===== config.mk =====
export PLATFORM = asap7
export DESIGN_NAME = imem_arbiter
export DESIGN_NICKNAME = d
export VERILOG_FILES = /design/src/rtl/imem_arbiter.sv
export SDC_FILE = /design/constraint.sdc
export NUM_CORES = 1
export LEC_CHECK = 0
export ABC_AREA = 1
export BUFFER_PORTS_ARGS = -buffer_cell BUFx2_ASAP7_75t_R
export CORE_MARGIN = 1.2
export CORE_UTILIZATION = 40
export CORNER = TC
export DETAILED_ROUTE_END_ITERATION = 16
export GPL_TIMING_DRIVEN = 0
export HOLD_SLACK_MARGIN = 6.0
export PLACE_DENSITY = 0.75
export SYNTH_ARGS = -nofsm -noshare
export SYNTH_HDL_FRONTEND = slang
export SYNTH_SLANG_ARGS = --single-unit

===== constraint.sdc =====
# times in ps, capacitances in fF
create_clock -name clock -period 850 [get_ports clock]
set_clock_uncertainty 10 [all_clocks]
set_input_delay 170 -clock clock [delete_from_list [all_inputs] [get_ports clock]]
set_output_delay 170 -clock clock [all_outputs]
set_load 3 [all_outputs]

===== src/rtl/imem_arbiter.sv =====
// imem_arbiter: shares one instruction memory between the PC fetch port and a loader/debug port.
// Build option: define LOADER_PRIORITY_EN to let the loader win every simultaneous request.
module imem_arbiter #(
   parameter int ADDR_W  = 32,
   parameter int DATA_W  = 32,
   parameter int MEM_LAT = 2
) (
   input  logic              clock,
   input  logic              rst,
   input  logic              fetch_req,
   input  logic [ADDR_W-1:0] fetch_addr,
   output logic              fetch_ready,
   output logic [DATA_W-1:0] fetch_instr,
   output logic              pc_stall,
   input  logic              load_req,
   input  logic              load_we,
   input  logic [ADDR_W-1:0] load_addr,
   input  logic [DATA_W-1:0] load_wdata,
   output logic              load_ack,
   output logic [DATA_W-1:0] load_rdata,
   output logic              mem_en,
   output logic              mem_we,
   output logic [ADDR_W-1:0] mem_addr,
   output logic [DATA_W-1:0] mem_wdata,
   input  logic [DATA_W-1:0] mem_rdata,
   output logic              busy
);
   typedef enum logic [1:0] {S_IDLE, S_FETCH, S_LOAD, S_DONE} state_t;

   localparam logic [3:0] CNT_INIT = 4'(MEM_LAT - 1);

   state_t            r_state, w_state_next;
   logic [3:0]        r_cnt, w_cnt_next;
   logic              r_last_load;   // port of the most recent grant; also tags the DONE pulse
   logic              r_we;
   logic [ADDR_W-1:0] r_addr;
   logic [DATA_W-1:0] r_wdata;
   logic [DATA_W-1:0] r_finstr;
   logic [DATA_W-1:0] r_lrdata;
   logic              w_grant_fetch;
   logic              w_grant_load;
   logic              w_service;

   assign w_service = (r_state == S_FETCH) || (r_state == S_LOAD);

   always_comb begin
      w_state_next  = r_state;
      w_cnt_next    = r_cnt;
      w_grant_fetch = 1'b0;
      w_grant_load  = 1'b0;
      case (r_state)
         S_IDLE: begin
            if (fetch_req && load_req) begin
`ifdef LOADER_PRIORITY_EN
               w_grant_load  = 1'b1;
`else
               w_grant_fetch = r_last_load;
               w_grant_load  = ~r_last_load;
`endif
            end else begin
               w_grant_fetch = fetch_req;
               w_grant_load  = load_req;
            end
            if (w_grant_fetch) begin
               w_state_next = S_FETCH;
               w_cnt_next   = CNT_INIT;
            end else if (w_grant_load) begin
               w_state_next = S_LOAD;
               w_cnt_next   = CNT_INIT;
            end
         end
         S_FETCH, S_LOAD: begin
            if (r_cnt == 4'd0) w_state_next = S_DONE;
            else               w_cnt_next   = r_cnt - 4'd1;
         end
         S_DONE:  w_state_next = S_IDLE;
         default: w_state_next = S_IDLE;
      endcase
   end

   always_ff @(posedge clock or posedge rst) begin
      if (rst) begin
         r_state     <= S_IDLE;
         r_cnt       <= 4'd0;
         r_last_load <= 1'b1;
         r_we        <= 1'b0;
         r_addr      <= '0;
         r_wdata     <= '0;
         r_finstr    <= '0;
         r_lrdata    <= '0;
      end else begin
         r_state <= w_state_next;
         r_cnt   <= w_cnt_next;
         if (w_grant_fetch || w_grant_load) begin
            r_last_load <= w_grant_load;
            r_addr      <= w_grant_load ? load_addr : fetch_addr;
            r_we        <= w_grant_load & load_we;
            r_wdata     <= w_grant_load ? load_wdata : '0;
         end
         // Last service cycle: memory data is valid on this edge.
         if (w_service && (r_cnt == 4'd0)) begin
            if (r_state == S_FETCH) r_finstr <= mem_rdata;
            else if (!r_we)         r_lrdata <= mem_rdata;
         end
      end
   end

   assign mem_en      = w_service;
   assign mem_we      = (r_state == S_LOAD) && r_we && (r_cnt == CNT_INIT);
   assign mem_addr    = w_service ? r_addr : '0;
   assign mem_wdata   = w_service ? r_wdata : '0;
   assign fetch_ready = (r_state == S_DONE) && !r_last_load;
   assign load_ack    = (r_state == S_DONE) && r_last_load;
   assign fetch_instr = r_finstr;
   assign load_rdata  = r_lrdata;
   assign busy        = (r_state != S_IDLE);
   assign pc_stall    = fetch_req & ~fetch_ready;
endmodule


==> results.py, run 1 <==
metrics = {
    "run_status": {
        "run_status": "finished, final reports clean",
    },
    "drt": {
        "firstDrtPassIters": 4,
        "routed_wirelength_um": 2550,
        "wire_per_inst_um": 1.98,
        "viasPerCell": 6.07,
        "dr.first_iter.drc_count": 131,
        "drc": 0,
        "vias": 7802,
        "drtAntennaViolNets": 0,
    },
    "sta": {
        "drv_slew": 0,
        "setup_viol": 0,
        "hold_viol_final": 0,
        "tightest_slew_ps": 133,
        "rsz0062_at_grt": "false",
        "timing.hold.ws_ps": 45.8,
        "slew_headroom_pct": 58.5,
        "max_freq_ghz": 1.92,
        "timing.final.crit_share_pct": 61.3,
        "setup_slack_ps": 329,
        "layout_min_cycle_time_ps": 521,
    },
    "clocking": {
        "cts_tree": "built",
        "clock_latency_ps": 84,
        "path_clk_slew_ps": 16,
        "clockBufferDepth": 2,
        "cts-resized-gates": 0,
        "root_buffer": "BUFx4",
        "hold_buffers": 0,
        "cts.sinks": 136,
        "ctsHtreeMaxLevel": 4,
        "post-cts-setup-buffers": 0,
        "cts_buffers": 17,
    },
    "layout": {
        "fillers": 1435,
        "n_antenna_cell": 0,
        "final_layout_size_suffix_gt1_share_pct": 35.4,
        "final_area_um2": 141,
        "nets": 1288,
        "synthToLayoutAreaGrowth_pct": 32.8,
        "seqCellArea_um2": 51.6,
        "multi_input_area_um2": 44.4,
    },
    "job": {
        "cap_violations": 0,
    },
    "worst_setup_path": {
        "critical_path_class": "reg2out",
        "start_kind": "register",
        "endpoint_kind": "output pin",
        "arrival_ps": 341,
        "required_ps": 670,
        "cp_max_fo": 10,
    },
    "place": {
        "place_ws_ps": 411,
        "dpl_cell_area_um2": 136,
        "gp_congestion": 0.559,
        "numPortBuffers": 266,
        "dp_hpwl_um": 2020,
    },
    "logic_synthesis": {
        "ys_ff_latch": 136,
        "syn_area_um2": 107,
        "syn_area_per_cell_um2": 0.145,
        "yosysSeqAreaShare_pct": 48.4,
        "ys_types": 24,
        "syn_inst": 733,
        "ys_warn_count": 1,
    },
    "grt": {
        "grt_overflow": 0,
        "grt_pass1_vias": 7514,
        "grt_first_pass_wirelength_um": 3980,
        "grtUsageTotal_pct": 8.92,
        "grt_max_degree": 58,
    },
    "die": {
        "fp.dieW_um": 18.7,
        "ioPinCount": 267,
        "die_y_um": 18.7,
        "start_util_pct": 41.2,
        "dieArea_um2": 351,
        "core-area_um2": 259,
        "rows": 59,
    },
    "power_and_ir_drop": {
        "max-vdd-ir-drop_mv": 3.56,
        "pwr_density_cell_nw_per_um2": 8650,
        "p_leak_nw": 97.2,
    },
    "min_path": {
        "hp-class": "reg2reg",
    },
}
[registers in the layout, summed over array words and instances (netlist names)]
register	count
r_cnt	4
r_last_load	1
r_wdata	32
load_rdata	32
r_state	2
r_we	1
fetch_instr	32
r_addr	32
[cell type report]
type                            count  area share, %
Tie cell                          136           4.20
Timing Repair Buffer              268           14.2
Tap cell                          118           2.43
Buffer                             49           3.14
Clock buffer                       21           2.75
Sequential cell                   136           36.4
Inverter                          139           4.33
Clock inverter                     11           1.05
Multi-Input combinational cell    408           31.4
[through the flow]
step	total power, mW	instances	TNS (ps)	utilization, %
final	1.22	1286	0	54.6
after CTS	1.24	1286	0	54.6
after global placement	1.05	1252	-20.7	52.3
after detailed placement	1.05	1254	0	52.6
after floorplan	0.867	868	0	-
after global routing	1.28	1286	0	54.6
[layout by cell type, fill, tap and decap left out, drive strengths merged]
cell type / n
NAND3: 33
DFFASRHQN: 136
XOR2: 1
CKINVDC: 2
AND3: 2
AOI21: 8
NAND2: 52
AO22: 33
OA21: 1
INV: 148
NOR2: 74
OAI21: 132
AND2: 36
TIEHI: 136
AO21: 34
AND4: 1
XNOR2: 1
BUF: 338
[worst paths after layout]
check,startpoint,to,slack [ps],cells past startpoint
max reg2reg,r_state[0],r_wdata[29],578,5
min reg2reg,fetch_instr[3],fetch_instr[3],46,1
max,r_state[0],mem_wdata[11],329,6
min in group asynchronous,rst,load_rdata[5],94,2
max in group asynchronous,rst,fetch_instr[23],622,3
min,fetch_instr[3],fetch_instr[3],46,1
[worst max-delay path, stage by stage (launching register included)]
cell and delay (ps):
DFFASRHQNx1 59, BUFx4f 29, XNOR2x2 42, BUFx3 36
BUFx3 39, NOR2x1 19, BUFx2 27
[power by group]
group | leakage [nW] | switching (mW) | internal [mW] | total, mW
Sequential | 23.1 | 0.0668 | 0.314 | 0.381
Clock | 7.02 | 0.0842 | 0.100 | 0.185
Combinational | 67.1 | 0.403 | 0.255 | 0.658
[synth_stat cells]
cell type	number	share of area [%]
AO21x1	34	2.8
INVx1	139	5.7
XOR2x2	1	0.15
DFFASRHQNx1	136	48
NAND3x1	33	5.0
BUFx3	18	1.5
AOI21x1	8	0.88
NOR2x2	3	0.41
BUFx4f	4	0.44
AND2x4	1	0.14
BUFx6f	6	0.82
BUFx2	21	1.4
XNOR2x2	1	0.15
AND2x2	35	2.9
NOR2x1	71	5.8
AO22x1	13	1.6
AO22x2	20	2.7
NAND2x1	50	4.1
NAND2x2	2	0.27
AND3x1	2	0.16
TIEHIx1	1	0.041
AND4x1	1	0.096
OAI21x1	132	14
OA21x2	1	0.096
[layer usage]
layer  global-route usage (%)  wire length [um]  up-vias
M7                          0                 0        -
M6                          0                 0        0
M5                       2.60               120        0
M4                       6.33               422      124
M3                       16.0              1110      536
M2                       19.5               892     4135
M1                          -                 -     3007
[cells by family after synthesis]
group | Yosys count | share of synthesized area, %
simple gates | 198 | 18.9
buf+inv | 188 | 9.88
other cells | 1 | 0.0410
flops | 136 | 48.4
compound gates | 208 | 22.5
xor+xnor | 2 | 0.301
No activity file was read; power rests on OpenSTA's default activity.
==> inputs of run 2 (changes only) <==
Clock period 850 ps to 515 ps, I/O delays scaled along.
==> run 2 against run 1 <==
Setup slack worse by 260 ps. Non-clock buffer count stayed put. Via count is 1.6% higher. Utilization is 0.26 points lower. Sequential power is 65% higher. Count of clock-buffer cells in the layout is 1 lower. Global-route usage is 0.094 points higher. Routed wire length is 2.1% higher. Critical path depth stayed put. Final cell count is 0.16% lower. Largest cell class unchanged. Largest power group unchanged.
==> results.py, run 2 (synthesis gave the netlist of run 1 again) <==
metrics = {
    "worst_setup_path": {
        "critical-path-top-cell-by-count": "BUFx3",
        "required_ps": 402,
        "path_cells": "BUFx4f, XNOR2x2, BUFx3, BUFx3, NOR2x1, BUFx2",
        "start_kind": "register",
        "r2r-end": "r_addr[9]",
        "arrival_ps": 336,
        "cp_max_fo": 10,
        "regToRegSetupSlack_ps": 242,
        "r2r-start": "r_state[0]",
        "slowest_delay_ps": 58,
        "endpoint_kind": "output pin",
        "cpMaxStageDelayCell": "DFFASRHQNx1",
        "r2r_cells": 6,
        "critical_path_class": "reg2out",
    },
    "min_path": {
        "holdCritStartpoint": "load_wdata[16]",
        "min_to": "r_wdata[16]",
        "min_path_cells": 2,
        "hp-class": "in2reg",
    },
    "grt": {
        "grt_first_pass_wirelength_um": 4010,
        "grt_pass1_vias": 7627,
        "grt_overflow": 0,
        "grtUsageTotal_pct": 9.02,
        "grt_max_degree": 58,
    },
    "clocking": {
        "clockBufferDepth": 2,
        "path_clk_slew_ps": 16,
        "cts_buffers": 17,
        "post-cts-setup-buffers": 0,
        "ctsHtreeMaxLevel": 4,
        "hold_buffers": 0,
        "cts.sinks": 136,
        "cts_tree": "built",
        "clock_latency_ps": 83,
        "root_buffer": "BUFx4",
        "cts-resized-gates": 0,
    },
    "power_and_ir_drop": {
        "pwr_density_cell_nw_per_um2": 14300,
        "max-vdd-ir-drop_mv": 5.51,
        "p_leak_nw": 96.8,
    },
    "drt": {
        "firstDrtPassIters": 4,
        "wire_per_inst_um": 2.02,
        "vias": 7925,
        "dr.first_iter.drc_count": 139,
        "wl_m3_um": 1120,
        "viasPerCell": 6.17,
        "drt-m2-wl_um": 908,
        "routed_wirelength_um": 2600,
        "drtAntennaViolNets": 0,
        "drc": 0,
        "routed.top_layer": "M5",
        "route.m4.wl_um": 444,
    },
    "layout": {
        "mostFrequentLayoutCells": "BUFx2, INVx1, DFFASRHQNx1, TIEHIx1, OAI21x1",
        "final_common_cell": "BUFx2",
        "layoutNonFillerInstCount": 1284,
        "final_area_um2": 141,
        "fillers": 1420,
        "synthToLayoutAreaGrowth_pct": 32.1,
        "final_layout_size_suffix_gt1_share_pct": 35.3,
        "nets": 1288,
        "n_antenna_cell": 0,
    },
    "sta": {
        "drv_slew": 0,
        "max_freq_ghz": 2.23,
        "hold_viol_final": 0,
        "setup_slack_ps": 66.3,
        "rsz0062_at_grt": "false",
        "tightest_slew_ps": 135,
        "layout_min_cycle_time_ps": 449,
        "fin_setup_tns_ps": 0,
        "timing.final.crit_share_pct": 87.1,
        "slew_headroom_pct": 57.9,
        "setup_viol": 0,
    },
    "job": {
        "cap_violations": 0,
    },
    "place": {
        "place_ws_ps": 153,
        "gp_congestion": 0.540,
        "dp_cells": 1254,
        "numPortBuffers": 266,
        "dp_hpwl_um": 2060,
        "dpl_cell_area_um2": 136,
    },
    "die": {
        "fp.dieW_um": 18.7,
        "dieArea_um2": 351,
        "start_util_pct": 41.2,
        "rows": 59,
        "core-area_um2": 259,
        "ioPinCount": 267,
        "die_y_um": 18.7,
    },
    "run_status": {
        "run_status": "finished, final reports clean",
    },
}
[run 2: worst max-delay path by stage]
stage,start,endpoint,slack [ps],cells after the start
floorplan,rst,r_last_load,142,1
global route,r_state[0],mem_wdata[17],51,6
detailed placement,r_state[0],mem_wdata[12],153,6
global placement,rst,r_last_load,42,2
finish,r_state[0],mem_wdata[16],66,6
CTS,r_state[0],mem_wdata[12],63,6
[run 2: layout make-up]
cell class	instances	area (um2)	share of cell area [%]
Timing Repair Buffer	268	20.1	14.3
Tap cell	118	3.44	2.44
Multi-Input combinational cell	408	44.4	31.6
Tie cell	136	5.95	4.22
Inverter	139	6.12	4.35
Buffer	49	4.45	3.16
Clock buffer	20	3.82	2.71
Clock inverter	10	0.875	0.621
Sequential cell	136	51.6	36.6
[run 2: metrics by stage]
step	hold WS (ps)	util (%)	power, mW
after floorplan	44.8	-	1.43
after global placement	46.2	52.3	1.72
after detailed placement	46.5	52.6	1.74
after CTS	25.1	54.4	2.03
after global routing	20.8	54.4	2.10
final	27.8	54.4	2.01
[run 2: routing by layer]
| layer | track usage (%) | vias up |
|---|---|---|
| M7 | 0 | - |
| M6 | 0 | 0 |
| M5 | 2.62 | 0 |
| M4 | 6.34 | 120 |
| M3 | 16.2 | 595 |
| M2 | 19.8 | 4205 |
| M1 | - | 3005 |
[run 2: worst max-delay path: cells and delay by family (launching register included)]
family	cells	cell delay, ps
buf+inv	4	131
flops	1	58
xor+xnor	1	41
simple gates	1	15
[run 2: report_power, final]
group | switching (mW) | total [mW] | internal [mW] | leakage, nW
Sequential | 0.111 | 0.629 | 0.519 | 23.1
Clock | 0.132 | 0.294 | 0.161 | 6.67
Combinational | 0.669 | 1.09 | 0.420 | 67.1
Total | 0.912 | 2.01 | 1.10 | 96.8
==> inputs of run 3 (changes only) <==
Settings changed: PLACE_DENSITY 0.75 to 0.66, SKIP_CTS_REPAIR_TIMING set to 1.
==> run 3 against run 2 <==
Final cell count is 0.16% higher. Sequential share of layout area is 0.27 points lower. Setup slack worse by 1.9 ps. Flip-flop and latch count stayed put. Cell area is 0.76% higher. Combinational power hardly changed. Utilization is 0.41 points higher.
==> results.py, run 3 (synthesis gave the netlist of run 1 again) <==
metrics = {
    "worst_setup_path": {
        "required_ps": 402,
        "cp_max_fo": 10,
        "start_kind": "register",
        "r2r-start": "r_state[0]",
        "arrival_ps": 338,
        "critical_path_class": "reg2out",
        "endpoint_kind": "output pin",
        "r2r_cells": 5,
        "regToRegSetupSlack_ps": 242,
        "r2r-end": "r_wdata[26]",
    },
    "drt": {
        "firstDrtPassIters": 4,
        "wl_m3_um": 1110,
        "route.m4.wl_um": 374,
        "drtAntennaViolNets": 0,
        "drt-m2-wl_um": 941,
        "drc": 0,
        "viasPerCell": 6.08,
        "routed_wirelength_um": 2560,
        "wire_per_inst_um": 1.99,
        "vias": 7824,
        "dr.first_iter.drc_count": 200,
    },
    "sta": {
        "fin_setup_tns_ps": 0,
        "timing.final.crit_share_pct": 87.5,
        "rsz0062_at_grt": "false",
        "slew_headroom_pct": 65.4,
        "hold_viol_final": 0,
        "setup_slack_ps": 64.4,
        "drv_slew": 0,
        "setup_viol": 0,
        "layout_min_cycle_time_ps": 451,
        "max_freq_ghz": 2.22,
        "tightest_slew_ps": 111,
        "timing.hold.ws_ps": 24.4,
    },
    "die": {
        "core-area_um2": 259,
        "die_y_um": 18.7,
        "start_util_pct": 41.2,
        "dieArea_um2": 351,
        "ioPinCount": 267,
        "fp.dieW_um": 18.7,
        "rows": 59,
    },
    "clocking": {
        "cts.sinks": 136,
        "cts_tree": "built",
        "clockBufferDepth": 2,
        "clock_latency_ps": 83,
        "root_buffer": "BUFx4",
        "path_clk_slew_ps": 15,
        "cts_buffers": 17,
        "ctsHtreeMaxLevel": 4,
    },
    "grt": {
        "grtUsageTotal_pct": 8.91,
        "grt_overflow": 0,
        "grt_max_degree": 59,
        "grt_pass1_vias": 7605,
        "grt_first_pass_wirelength_um": 3980,
    },
    "place": {
        "numPortBuffers": 266,
        "gp_congestion": 0.543,
        "place_ws_ps": 150,
        "dp_hpwl_um": 2010,
    },
    "layout": {
        "fillers": 1460,
        "synthToLayoutAreaGrowth_pct": 33.1,
        "mostFrequentLayoutCells": "BUFx2, INVx1, DFFASRHQNx1, TIEHIx1, OAI21x1",
        "final_layout_size_suffix_gt1_share_pct": 35.4,
        "final_common_cell": "BUFx2",
        "n_antenna_cell": 0,
        "nets": 1288,
    },
    "power_and_ir_drop": {
        "total_power_mw": 2.03,
        "pwr_density_cell_nw_per_um2": 14300,
        "max-vdd-ir-drop_mv": 4.95,
        "p_leak_nw": 97.8,
    },
    "run_status": {
        "run_status": "finished, final reports clean",
    },
    "min_path": {
        "hp-class": "in2async",
    },
    "job": {
        "cap_violations": 0,
    },
}
## run 3: cell types whose count changed in the layout (fill, tap and decap cells not counted)
cell,change
BUFx24,+1
BUFx10,+3
CKINVDCx5p33,+2
INVx4,+1
BUFx16f,-1
INVx3,-3
BUFx8,-1
## run 3: worst max-delay path by stage
stage	from	end	slack [ps]	cells past startpoint
2_1_floorplan	rst	r_last_load	142	1
3_3_place_gp	rst	r_last_load	40	2
5_1_grt	r_state[0]	mem_wdata[11]	46	6
6_report	r_state[0]	mem_wdata[11]	64	6
3_5_place_dp	r_state[0]	mem_wdata[11]	150	6
4_1_cts	r_state[0]	mem_wdata[11]	59	6
## run 3: where the power goes
| group | switching (mW) | internal [mW] |
|---|---|---|
| clock | 0.139 | 0.180 |
| sequential | 0.110 | 0.518 |
| combinational | 0.665 | 0.421 |
## run 3: layout make-up
class	count	area, um2	area share [%]
Inverter	139	6.12	4.32
Multi-Input combinational cell	408	44.4	31.3
Buffer	49	4.45	3.13
Sequential cell	136	51.6	36.3
Clock inverter	10	1.39	0.976
Tie cell	136	5.95	4.19
Tap cell	118	3.44	2.43
Clock buffer	22	4.26	3.00
Timing Repair Buffer	268	20.3	14.3
## run 3: per-stage QoR
step                      utilization (%)  std cells  cell area, um2
after global placement               52.3       1252             135
after floorplan                         -        868             112
after CTS                            54.8       1286             142
after detailed placement             52.6       1254             136
after global routing                 54.8       1286             142
final                                54.8       1286             142
## run 3: worst max-delay path: stages (launching register included)
cell and delay (ps):
DFFASRHQNx1 58, BUFx4f 29, XNOR2x2 41, BUFx3 37
BUFx3 40, NOR2x1 18, BUFx2 27
## run 3: layer usage
layer	part of all wire [%]	vias up	global-route usage [%]
M1	-	3007	-
M2	37	4183	19.9
M3	43	501	15.9
M4	15	133	5.57
M5	5.0	0	2.95
M6	0	0	0
M7	0	-	0
